===== config.mk =====
export PLATFORM = ihp-sg13g2
export DESIGN_NAME = alu_control_pipe
export DESIGN_NICKNAME = d
export VERILOG_FILES = /design/src/rtl/alu_control_pipe.sv
export SDC_FILE = /design/constraint.sdc
export NUM_CORES = 1
export LEC_CHECK = 0
export ABC_AREA = 0
export CORE_AREA = 20 20 83 86
export CTS_CLUSTER_DIAMETER = 120
export DETAILED_ROUTE_END_ITERATION = 16
export DIE_AREA = 0 0 103 106
export DONT_BUFFER_PORTS = 1
export GPL_ROUTABILITY_DRIVEN = 0
export HOLD_SLACK_MARGIN = 0.12
export PLACE_DENSITY = 0.66
export SETUP_SLACK_MARGIN = 0.4
export SLEW_MARGIN = 20
export SYNTH_ARGS = -nofsm -noshare
export SYNTH_HDL_FRONTEND = slang
export SYNTH_SLANG_ARGS = --single-unit

===== constraint.sdc =====
create_clock -name clock -period 1.3 [get_ports clock]
set_input_delay 0.26 -clock clock [delete_from_list [all_inputs] [get_ports clock]]
set_output_delay 0.26 -clock clock [all_outputs]
set_load 0.05 [all_outputs]

===== src/rtl/alu_control_pipe.sv =====
// alu_control_pipe: RV32I ALU control decode behind a configurable register pipeline,
// sampled either by valid/ready handshake (PERIOD == 0) or on a fixed counter phase.
module alu_control_pipe #(
    parameter int CTRL_W       = 4,
    parameter int LATENCY      = 1,
    parameter int PERIOD       = 0,
    parameter int SAMPLE_PHASE = 5,
    parameter int CNT_W        = 8
) (
    input  logic              clock,
    input  logic              reset,
    input  logic [1:0]        aluOp,
    input  logic [2:0]        funct3,
    input  logic              funct7b5,
    input  logic              in_valid,
    output logic              in_ready,
    input  logic              out_ready,
    output logic [CTRL_W-1:0] saidaAluControl,
    output logic              out_valid,
    output logic              illegal,
    input  logic              clear_count,
    output logic [CNT_W-1:0]  illegal_count
);

    localparam logic [3:0] OP_AND  = 4'b0000;
    localparam logic [3:0] OP_OR   = 4'b0001;
    localparam logic [3:0] OP_ADD  = 4'b0010;
    localparam logic [3:0] OP_XOR  = 4'b0011;
    localparam logic [3:0] OP_SLL  = 4'b0100;
    localparam logic [3:0] OP_SRL  = 4'b0101;
    localparam logic [3:0] OP_SUB  = 4'b0110;
    localparam logic [3:0] OP_SRA  = 4'b0111;
    localparam logic [3:0] OP_SLT  = 4'b1000;
    localparam logic [3:0] OP_SLTU = 4'b1001;

    logic [3:0]       w_code;
    logic             w_illegal;
    logic             w_adv;
    logic             w_accept;

    logic [3:0]       r_stCode  [LATENCY];
    logic             r_stIll   [LATENCY];
    logic             r_stValid [LATENCY];
    logic [3:0]       r_outCode;
    logic             r_outIll;
    logic             r_outValid;
    logic [CNT_W-1:0] r_illCount;

    always_comb begin
        w_code    = OP_ADD;
        w_illegal = 1'b0;
        case (aluOp)
            2'b00: w_code = OP_ADD;
            2'b01: begin
                case (funct3)
                    3'b000, 3'b001: w_code = OP_SUB;
                    3'b100, 3'b101: w_code = OP_SLT;
                    3'b110, 3'b111: w_code = OP_SLTU;
                    default:        w_illegal = 1'b1;
                endcase
            end
            default: begin
                case (funct3)
                    3'b000:  w_code = (funct7b5 && !aluOp[0]) ? OP_SUB : OP_ADD;
                    3'b001:  w_code = OP_SLL;
                    3'b010:  w_code = OP_SLT;
                    3'b011:  w_code = OP_SLTU;
                    3'b100:  w_code = OP_XOR;
                    3'b101:  w_code = funct7b5 ? OP_SRA : OP_SRL;
                    3'b110:  w_code = OP_OR;
                    default: w_code = OP_AND;
                endcase
                // funct7b5 only picks a variant for 000/101; anywhere else it is a bad encoding
                if (funct7b5 && funct3 != 3'b000 && funct3 != 3'b101) begin
                    w_illegal = 1'b1;
                    w_code    = OP_ADD;
                end
            end
        endcase
    end

    generate
        if (PERIOD == 0) begin : g_handshake
            assign w_adv    = !r_outValid | out_ready;
            assign in_ready = w_adv;
            assign w_accept = in_valid & w_adv;
        end else begin : g_phase
            localparam int PH_W = (PERIOD > 1) ? $clog2(PERIOD) : 1;
            logic [PH_W-1:0] r_phase;
            logic            w_unused;

            always_ff @(posedge clock or negedge reset) begin
                if (!reset)                            r_phase <= '0;
                else if (r_phase == PH_W'(PERIOD - 1)) r_phase <= '0;
                else                                   r_phase <= r_phase + 1'b1;
            end

            assign w_unused = in_valid ^ out_ready;
            assign w_adv    = 1'b1;
            assign in_ready = (r_phase == PH_W'(SAMPLE_PHASE));
            assign w_accept = in_ready;
        end
    endgenerate

    // Every stage moves together on w_adv, so a stall freezes the pipe without gaps.
    always_ff @(posedge clock or negedge reset) begin
        if (!reset) begin
            for (int i = 0; i < LATENCY; i++) begin
                r_stCode[i]  <= '0;
                r_stIll[i]   <= 1'b0;
                r_stValid[i] <= 1'b0;
            end
        end else if (w_adv) begin
            r_stCode[0]  <= w_code;
            r_stIll[0]   <= w_illegal;
            r_stValid[0] <= w_accept;
            for (int i = 1; i < LATENCY; i++) begin
                r_stCode[i]  <= r_stCode[i-1];
                r_stIll[i]   <= r_stIll[i-1];
                r_stValid[i] <= r_stValid[i-1];
            end
        end
    end

    always_ff @(posedge clock or negedge reset) begin
        if (!reset) begin
            r_outCode  <= '0;
            r_outIll   <= 1'b0;
            r_outValid <= 1'b0;
        end else if (w_adv) begin
            r_outValid <= r_stValid[LATENCY-1];
            if (r_stValid[LATENCY-1]) begin
                r_outCode <= r_stCode[LATENCY-1];
                r_outIll  <= r_stIll[LATENCY-1];
            end
        end
    end

    always_ff @(posedge clock or negedge reset) begin
        if (!reset)                                        r_illCount <= '0;
        else if (clear_count)                              r_illCount <= '0;
        else if (w_accept && w_illegal && r_illCount != '1) r_illCount <= r_illCount + 1'b1;
    end

    assign saidaAluControl = CTRL_W'(r_outCode);
    assign out_valid       = r_outValid;
    assign illegal         = r_outIll;
    assign illegal_count   = r_illCount;

endmodule

# --- Word level (Yosys, flattened, before mapping) ---
# Index checks and enable logic that the tools add are counted.
classes:
  n_addsub: 1
  eq_ne: 10
  mux: 11
  bitwise: 2
  reduce_logical: 16
op_table:
  columns: ["operator", "n"]
  rows:
  - ["4-bit case mux with 7 select lines", 1]
  - ["8-bit 2-to-1 mux", 2]
  - ["3-bit == test (second input constant)", 4]
  - ["4-bit case mux with 3 select lines", 1]
  - ["8-bit by 1-bit adder with 8-bit output (second input constant)", 1]
  - ["8-bit inequality test (second input constant)", 1]
  - ["4-bit case mux with 2 select lines", 1]
  - ["3-bit by 2-bit == test with 1-bit output (second input constant)", 2]
  - ["2-bit OR reduction", 3]
  - ["6-bit OR reduction", 1]
  - ["1-bit logical AND", 5]
  - ["4-bit 2-to-1 mux", 1]
  - ["3-bit by 1-bit == test with 1-bit output (second input constant)", 1]
  - ["3-bit logical NOT", 1]
  - ["3-bit 2-to-1 mux", 1]
  - ["3-bit inequality test (second input constant)", 1]
  - ["3-bit nonzero test", 1]
  - ["2-bit by 1-bit == test with 1-bit output (second input constant)", 1]
  - ["1-bit logical NOT", 2]
  - ["2-bit logical NOT", 1]
  - ["1-bit 2-to-1 mux", 2]
  - ["2-bit 2-to-1 mux", 1]
  - ["1-bit case mux with 2 select lines", 1]
  - ["2-bit AND reduction", 1]
  - ["other kinds (3)", 3]
totals:
  register_bits: 20
  inputBits: 11
  output_inout_bits: 15
  wordCells: 47

# --- Logic depth before layout (Yosys ltp) ---
# Gate-level depths: netlist (run 1).
logic_depth:
  depth_word: 9
  mapped_depth: 5
  mapped_depth_nobuf: 5

# --- Worst setup path after synthesis (run 1) ---
# No wires, ideal clock.
synth_path:
  path_type: "reg-to-reg"
  from: "reg r_outValid (netlist: out_valid)"
  to: "reg r_illCount[2] (netlist: illegal_count[2])"
  t_arrival_ns: 1.033
  required_ns: 1.178
  path_slack_ns: 0.145
  stages_incl_launch_ff: 6
  n_path_buf: 0
  cell_sequence: "dfrbpq_1 nor2b_2 inv_2 nand2_2 nor4_2 mux2_1"
synth_between:
  elab_chain_len: 6
synth_rtl:
  columns: ["element", "line_no", "text"]
  rows:
  - ["from (decl)", "46", "logic r_outValid;"]
  - ["from (signal assigned)", "131", "r_outValid <= r_stValid[LATENCY-1];"]
  - ["1-bit logical NOT", "84", "assign w_adv = !r_outValid | out_ready;"]
  - ["1-bit OR", "84", null]
  - ["net in_ready", "16", "output logic in_ready,"]
  - ["1-bit bitwise AND", "86", "assign w_accept = in_valid & w_adv;"]
  - ["1-bit logical AND (2 in series)", "142", "else if (w_accept && w_illegal && r_illCount != '1) r_illCount <= r_illCount + 1'b1;"]
  - ["2-bit nonzero test (no source line)", null, null]
  - ["to (signal assigned)", "142", null]
  - ["to (decl)", "47", "logic [CNT_W-1:0] r_illCount;"]
# The timed path passes the listed nets, and every way through them passes these cells.
# A chain may end at the register's enable or synchronous reset.

# --- Worst setup path after layout (run 1) ---
layout_path:
  from: "reg r_outValid (netlist: out_valid)"
  to: "reg r_illCount[6] (netlist: illegal_count[6])"
layout_between:
  elab_chain_len: 6
layout_rtl:
  columns: ["element", "line_no"]
  rows:
  - ["1-bit logical NOT", "84"]
  - ["1-bit OR", "84"]
  - ["1-bit bitwise AND", "86"]
  - ["1-bit logical AND (2 in series)", "142"]
  - ["2-bit nonzero test (no source line)", null]
# No other way between the ends.

==> results of run 1 <==
## critical path: stages, from the launching register on
cell and delay (ps):
dfrbpq_2 260, nor2b_2 130, buf_1 70, or3_1 190
or3_1 160, a221oi_1 140
## logic make-up after synthesis
group           Yosys count  synth area share, %
compound gates           18                9.839
flops                    20                50.14
simple gates             51                25.44
xor+xnor                  1               0.7428
buf+inv                  14                4.550
mux                      10                9.285
## placed cells by master, fill, tap and decap left out, types with 2 or more instances in the layout
cell type   n
nand3_1     3
nor3_1      3
buf_2      12
or3_1       3
nand2_2     4
nor4_2      3
a21oi_1     4
buf_8       3
nor2b_2     2
dfrbpq_1   13
inv_1      11
o21ai_1     7
and2_1      2
buf_16      3
a221oi_1    4
nor2b_1     6
mux2_1     10
dfrbpq_2    7
nand2_1     6
a22oi_1     2
nor4_1      2
nor3_2      2
nor2_1      9
buf_1      10
nand2b_1    4
## Yosys cell counts
cell type  instances
o21ai_1            7
a221oi_1           4
nor2b_1            6
a21oi_1            4
nor4_2             3
nor2_1            10
nand2_2            2
nor4_1             2
and3_1             1
and2_1             2
buf_4              1
inv_1             11
buf_1              1
inv_2              1
nor2b_2            2
nand3_1            3
dfrbpq_1          20
mux2_1            10
a22oi_1            2
xor2_1             1
nor3_1             5
a21o_1             1
or3_1              3
nand2_1            8
nand2b_1           4
## metrics by stage
step                total power [mW]  cells  util [%]
finish                         1.458    142     63.41
global route                   1.515    142     63.41
CTS                            1.435    141     60.58
detailed placement             1.170    122     53.99
global placement               1.167    122     53.99
floorplan                      1.139    114         -
## routing by layer
| metal | routed length, um | up-vias | part of all wire, % | track usage, % |
|---|---|---|---|---|
| Metal5 | 0 | - | 0 | 0 |
| Metal1 | - | 466 | - | - |
| Metal4 | 55 | 0 | 1.6 | 0 |
| Metal3 | 1667 | 15 | 47 | 8.196 |
| Metal2 | 1800 | 384 | 51 | 10.90 |
## path summary, 6_finish.rpt
kind	endpoint	slack, ps	cells after the start
hold / removal	r_stValid$_DFFE_PN0P_	160	0
max in group asynchronous	illegal$_DFFE_PN0P_	1120	0
hold reg to reg	r_stCode[2]$_DFFE_PN0P_	300	2
setup reg to reg	illegal_count[6]$_DFFE_PN0P_	200	5
min in group clock	r_stCode[0]$_DFFE_PN0P_	180	2
setup / recovery	illegal_count[6]$_DFFE_PN0P_	200	5
## timing repair
item | CTS | global route
pin swaps | 8 | 3
endpoints found under the hold margin | 2 | 0
setup endpoints to repair | 19 | 23
setup buffers | 10 | 1
hold buffers | 1 | 0
gates resized for setup | 13 | 12
## registers in the layout, summed over array words and instances (netlist names)
signal,flops
r_stCode,4
r_stValid,1
illegal_count,8
saidaAluControl,4
r_stIll,1
out_valid,1
illegal,1
## layout make-up
| type | count | area share, % |
|---|---|---|
| timing repair buffer | 22 | 14.71 |
| sequential | 20 | 41.47 |
| inverter | 12 | 2.957 |
| clock buffer | 8 | 2.805 |
| multi-input combinational | 80 | 38.06 |
## power breakdown
part           total [mW]  switching (mW)  internal, mW
Combinational       0.189          0.0745         0.114
Sequential           1.03           0.109         0.924
Clock               0.236           0.134         0.102
Total                1.46           0.317          1.14
==> impl_metrics.csv, run 1 <==
group,metric,value,unit
outcome,status,"finished, final reports clean",
logic_synthesis,ys_seq_area_share,50.14,%
routing,drtAntennaViolNets,0,
global_route,grt_pass1_wl,5.536,mm
timing,fin_crit_sh,84.37,%
layout,seqCellArea,992.5,um2
layout,drive_above_1_share,27.46,%
clock_network,clkLatencyLatePin,200,ps
clock_network,root_buffer,"buf_2",
floorplan,std_cell_rows,16,
routing,routed_wl,3.524,mm
routing,dr.pass1.iters,4,
timing,relSlewSlack,90.23,%
global_route,grt_pass1_vias,882,
clock_network,clk_pin_slew_worst_paths,60,ps
worst_setup_path,timing.rr.start,"out_valid$_DFFE_PN0P_",
timing,finalHoldViolations,0,
logic_synthesis,syn_area,1954,um2
layout,multi_input_area,910.8,um2
routing,drt_iter0_drc,27,
routing,via_per_inst,6.092,
logic_synthesis,syn_nets,125,
routing,wl_per_cell,24.82,um
timing,drv_slew,0,
power_and_ir_drop,cellPowerDensity,609.1,nW/um2
global_route,track_usage,4.682,%
worst_setup_path,path_max_fanout,5,
floorplan,die_w,103,um
timing,tns,0,ps
timing,finalCriticalPeriod,1097,ps
layout,nets,152,
floorplan,ios,26,
timing,finalSetupViolations,0,
floorplan,tap_cells,0,
layout,n_antenna_cell,0,
logic_synthesis,synth_top_area_share,50.14,%
timing,fin_hold_ws,158.1,ps
global_route,grt_overflow,0,
logic_synthesis,ys_ff_latch,20,
placed_design,portBuffers,0,
worst_setup_path,worstPathArrival,1150,ps
global_route,antenna_found_initial,0,
floorplan,die_area,10920,um2
timing,max_freq,0.9117,GHz
logic_synthesis,synth_cells,114,
logic_synthesis,yosys-top-cells-area,"dfrbpq_1 (50%), mux2_1 (9.3%), nor2_1 (3.7%)",
logic_synthesis,yosysTopAreaCell,"dfrbpq_1",
worst_setup_path,cp.required,1350,ps
placed_design,place_hpwl,2.495,mm
timing,finalWorstSetupSlack,203.2,ps
global_route,grt_max_degree,21,
power_and_ir_drop,p_leak,98.77,nW
clock_network,cts_buffer_depth,2,
timing,drv_fanout,0,
flow_run,max_cap_violations,0,
clock_network,cts_tree,"built",
worst_setup_path,end_kind,"flop",
layout,final_area,2393,um2
layout,area_delta_synth_final,22.47,%
floorplan,die_y,106,um
worst_setup_path,crit_path_start,"out_valid$_DFFE_PN0P_",
min_path,hold_class,"in2async",
logic_synthesis,ys_types,25,
clock_network,h-tree-depth,2,
timing,fin_skew,3.928,ps
timing,tightest_slew,245.0,ps
logic_synthesis,ys_warn_count,1,
worst_setup_path,cp-start-kind,"flop",
routing,drc,0,
clock_network,numCtsBuffers,5,
power_and_ir_drop,ir_drop,2.883,mV
worst_setup_path,crit_type,"reg2reg",
timing,rsz0062_at_grt,"yes",
floorplan,start_util,51.78,%
placed_design,place_area,2038,um2
clock_network,clock_sinks,20,
placed_design,dpl_worst_slack,175.4,ps
logic_synthesis,synth_area_per_cell,17.14,um2
layout,nFillCells,206,
routing,vias,865,
floorplan,coreArea,3774,um2
Power figures use the tool's default switching activity.
==> inputs of run 2 (changes only) <==
--- a/config.mk
+++ b/config.mk
@@ -13,7 +13,7 @@
 export DONT_BUFFER_PORTS = 1
 export GPL_ROUTABILITY_DRIVEN = 0
 export HOLD_SLACK_MARGIN = 0.12
-export PLACE_DENSITY = 0.66
+export PLACE_DENSITY = 0.68
 export SETUP_SLACK_MARGIN = 0.4
 export SLEW_MARGIN = 20
 export SYNTH_ARGS = -nofsm -noshare
==> constraint.sdc (replaced) <==
create_clock -name clock -period 1 [get_ports clock]
set_input_delay 0.2 -clock clock [delete_from_list [all_inputs] [get_ports clock]]
set_output_delay 0.2 -clock clock [all_outputs]
set_load 0.05 [all_outputs]
==> impl_metrics.csv, run 2 (same netlist as run 1, synthesis figures left out) <==
group,metric,value,unit
floorplan,std_cell_rows,16,
placed_design,place_hpwl,2.648,mm
timing,tightest_slew,291.8,ps
routing,metal2_length,2.201,mm
timing,finalSetupViolations,1,
layout,final_common_cell,"buf_1",
routing,drt_iter0_drc,28,
power_and_ir_drop,power_frac_seq,69.6,%
clock_network,numCtsBuffers,5,
timing,max_freq,0.9955,GHz
layout,area_delta_synth_final,37.79,%
outcome,failed_checks,"negative setup slack",
power_and_ir_drop,switchingPower,0.4289,mW
power_and_ir_drop,p_leak,90.19,nW
layout,final_cell_mix,"buf_1 (15), dfrbpq_2 (14), buf_8 (14)",
routing,metal3_wirelength,1.765,mm
timing,fin_crit_sh,100.4,%
min_path,hold_class,"in2async",
global_route,grt_pass1_wl,5.911,mm
routing,routed_wl,4.008,mm
power_and_ir_drop,ir_drop,3.422,mV
clock_network,clkLatencyLatePin,200,ps
global_route,grt_max_degree,21,
clock_network,clock_sinks,20,
timing,finalWorstSetupSlack,-4.472,ps
layout,nets,166,
worst_setup_path,cp-start-kind,"flop",
power_and_ir_drop,pwr-share-clk,16.1,%
clock_network,root_buffer,"buf_2",
worst_setup_path,crit_type,"reg2reg",
worst_setup_path,path_max_fanout,4,
worst_setup_path,end_kind,"flop",
floorplan,start_util,51.78,%
power_and_ir_drop,cellPowerDensity,720.0,nW/um2
timing,drv_fanout,0,
routing,wl_per_cell,25.69,um
global_route,grt_overflow,0,
flow_run,max_cap_violations,0,
power_and_ir_drop,combPwrFrac,14.3,%
global_route,grt_pass1_vias,912,
clock_network,cts_buffer_depth,2,
power_and_ir_drop,power.internal,1.510,mW
power_and_ir_drop,switching_share,22.13,%
clock_network,clk_pin_slew_worst_paths,70,ps
layout,largest_register_ff_count,8,
global_route,antenna_found_initial,0,
timing,relSlewSlack,88.36,%
layout,drive_above_1_share,37.18,%
power_and_ir_drop,finalPower,1.939,mW
routing,drtAntennaViolNets,0,
layout,final_util,71.35,%
placed_design,dpl_worst_slack,-22.22,ps
floorplan,coreArea,3774,um2
floorplan,tap_cells,0,
timing,fin_skew,11.38,ps
timing,finalCriticalPeriod,1004,ps
clock_network,cts_tree,"built",
clock_network,h-tree-depth,2,
routing,via_per_inst,6.038,
routing,dr.pass1.iters,4,
worst_setup_path,cp.required,1080,ps
routing,vias,942,
global_route,track_usage,5.057,%
timing,rsz0062_at_grt,"yes",
floorplan,die_area,10920,um2
routing,top_layer,"Metal4",
layout,n_antenna_cell,0,
placed_design,portBuffers,0,
routing,drc,0,
outcome,status,"finished with violations",
timing,finalHoldViolations,0,
floorplan,die_w,103,um
timing,drv_slew,0,
worst_setup_path,worstPathArrival,1080,ps
floorplan,die_y,106,um
floorplan,ios,26,
routing,wl_metal4,42,um
## run 2: changes by cell type in the layout (fill, tap and decap cells not counted), sizes merged
cell	delta
dlygate4sd3	+2
buf	+12
## run 2: what timing repair did
item                                   4_1_cts  5_1_grt
gates resized for setup                     38       21
hold buffers                                 1        2
setup buffers                                8       10
pin swaps                                    6        9
setup endpoints to repair                   35       35
endpoints found under the hold margin       23       22
## run 2: area by class of cell
cell class | count | area, um2
Inverter | 12 | 70.76
Fill cell | 174 | 1081
Clock buffer | 8 | 67.13
Sequential cell | 20 | 1005
Timing Repair Buffer | 36 | 607.8
Multi-Input combinational cell | 80 | 941.7
## run 2: path summary, 6_finish.rpt
path / slack (ps) / end / start / cells after the start
worst min register to register: 300 / r_stCode[3]$_DFFE_PN0P_ / r_stCode[3]$_DFFE_PN0P_ / 2
max in group asynchronous: 870 / illegal_count[4]$_DFFE_PN0P_ / reset / 0
worst max register to register: -4 / illegal_count[3]$_DFFE_PN0P_ / illegal_count[1]$_DFFE_PN0P_ / 5
worst max-delay path: -4 / illegal_count[3]$_DFFE_PN0P_ / illegal_count[1]$_DFFE_PN0P_ / 5
worst min-delay path: 90 / r_stIll$_DFFE_PN0P_ / reset / 0
min in group clock: 140 / r_stValid$_DFFE_PN0P_ / in_valid / 2
## run 2: metrics by stage
stage | cell area (um2) | instances | setup TNS, ps | hold WS [ps]
global route | 2693 | 156 | -116.0 | 76.02
detailed placement | 2099 | 127 | -22.22 | 266.3
finish | 2693 | 156 | -4.472 | 91.54
floorplan | 1996 | 114 | -133.6 | 261.8
global placement | 2099 | 127 | 0 | 267.2
CTS | 2437 | 144 | 0 | 93.77
## run 2: layer usage
layer	up-vias	GRT usage, %
Metal5	-	0
Metal4	0	0
Metal3	11	8.032
Metal2	436	12.92
Metal1	495	-
## run 2: power by group through the flow
stage	logic (mW)	registers (mW)	clock network, mW
after floorplan	0.130	1.35	0
after global placement	0.173	1.36	0
after detailed placement	0.176	1.36	0
after CTS	0.217	1.35	0.318
after global routing	0.301	1.36	0.351
final	0.277	1.35	0.313
## run 2: critical path: stages, from the launching register on
cell	delay, ps
dfrbpq_2	200
nand3_1	100
or3_1	190
buf_1	100
nor3_2	100
mux2_1	190
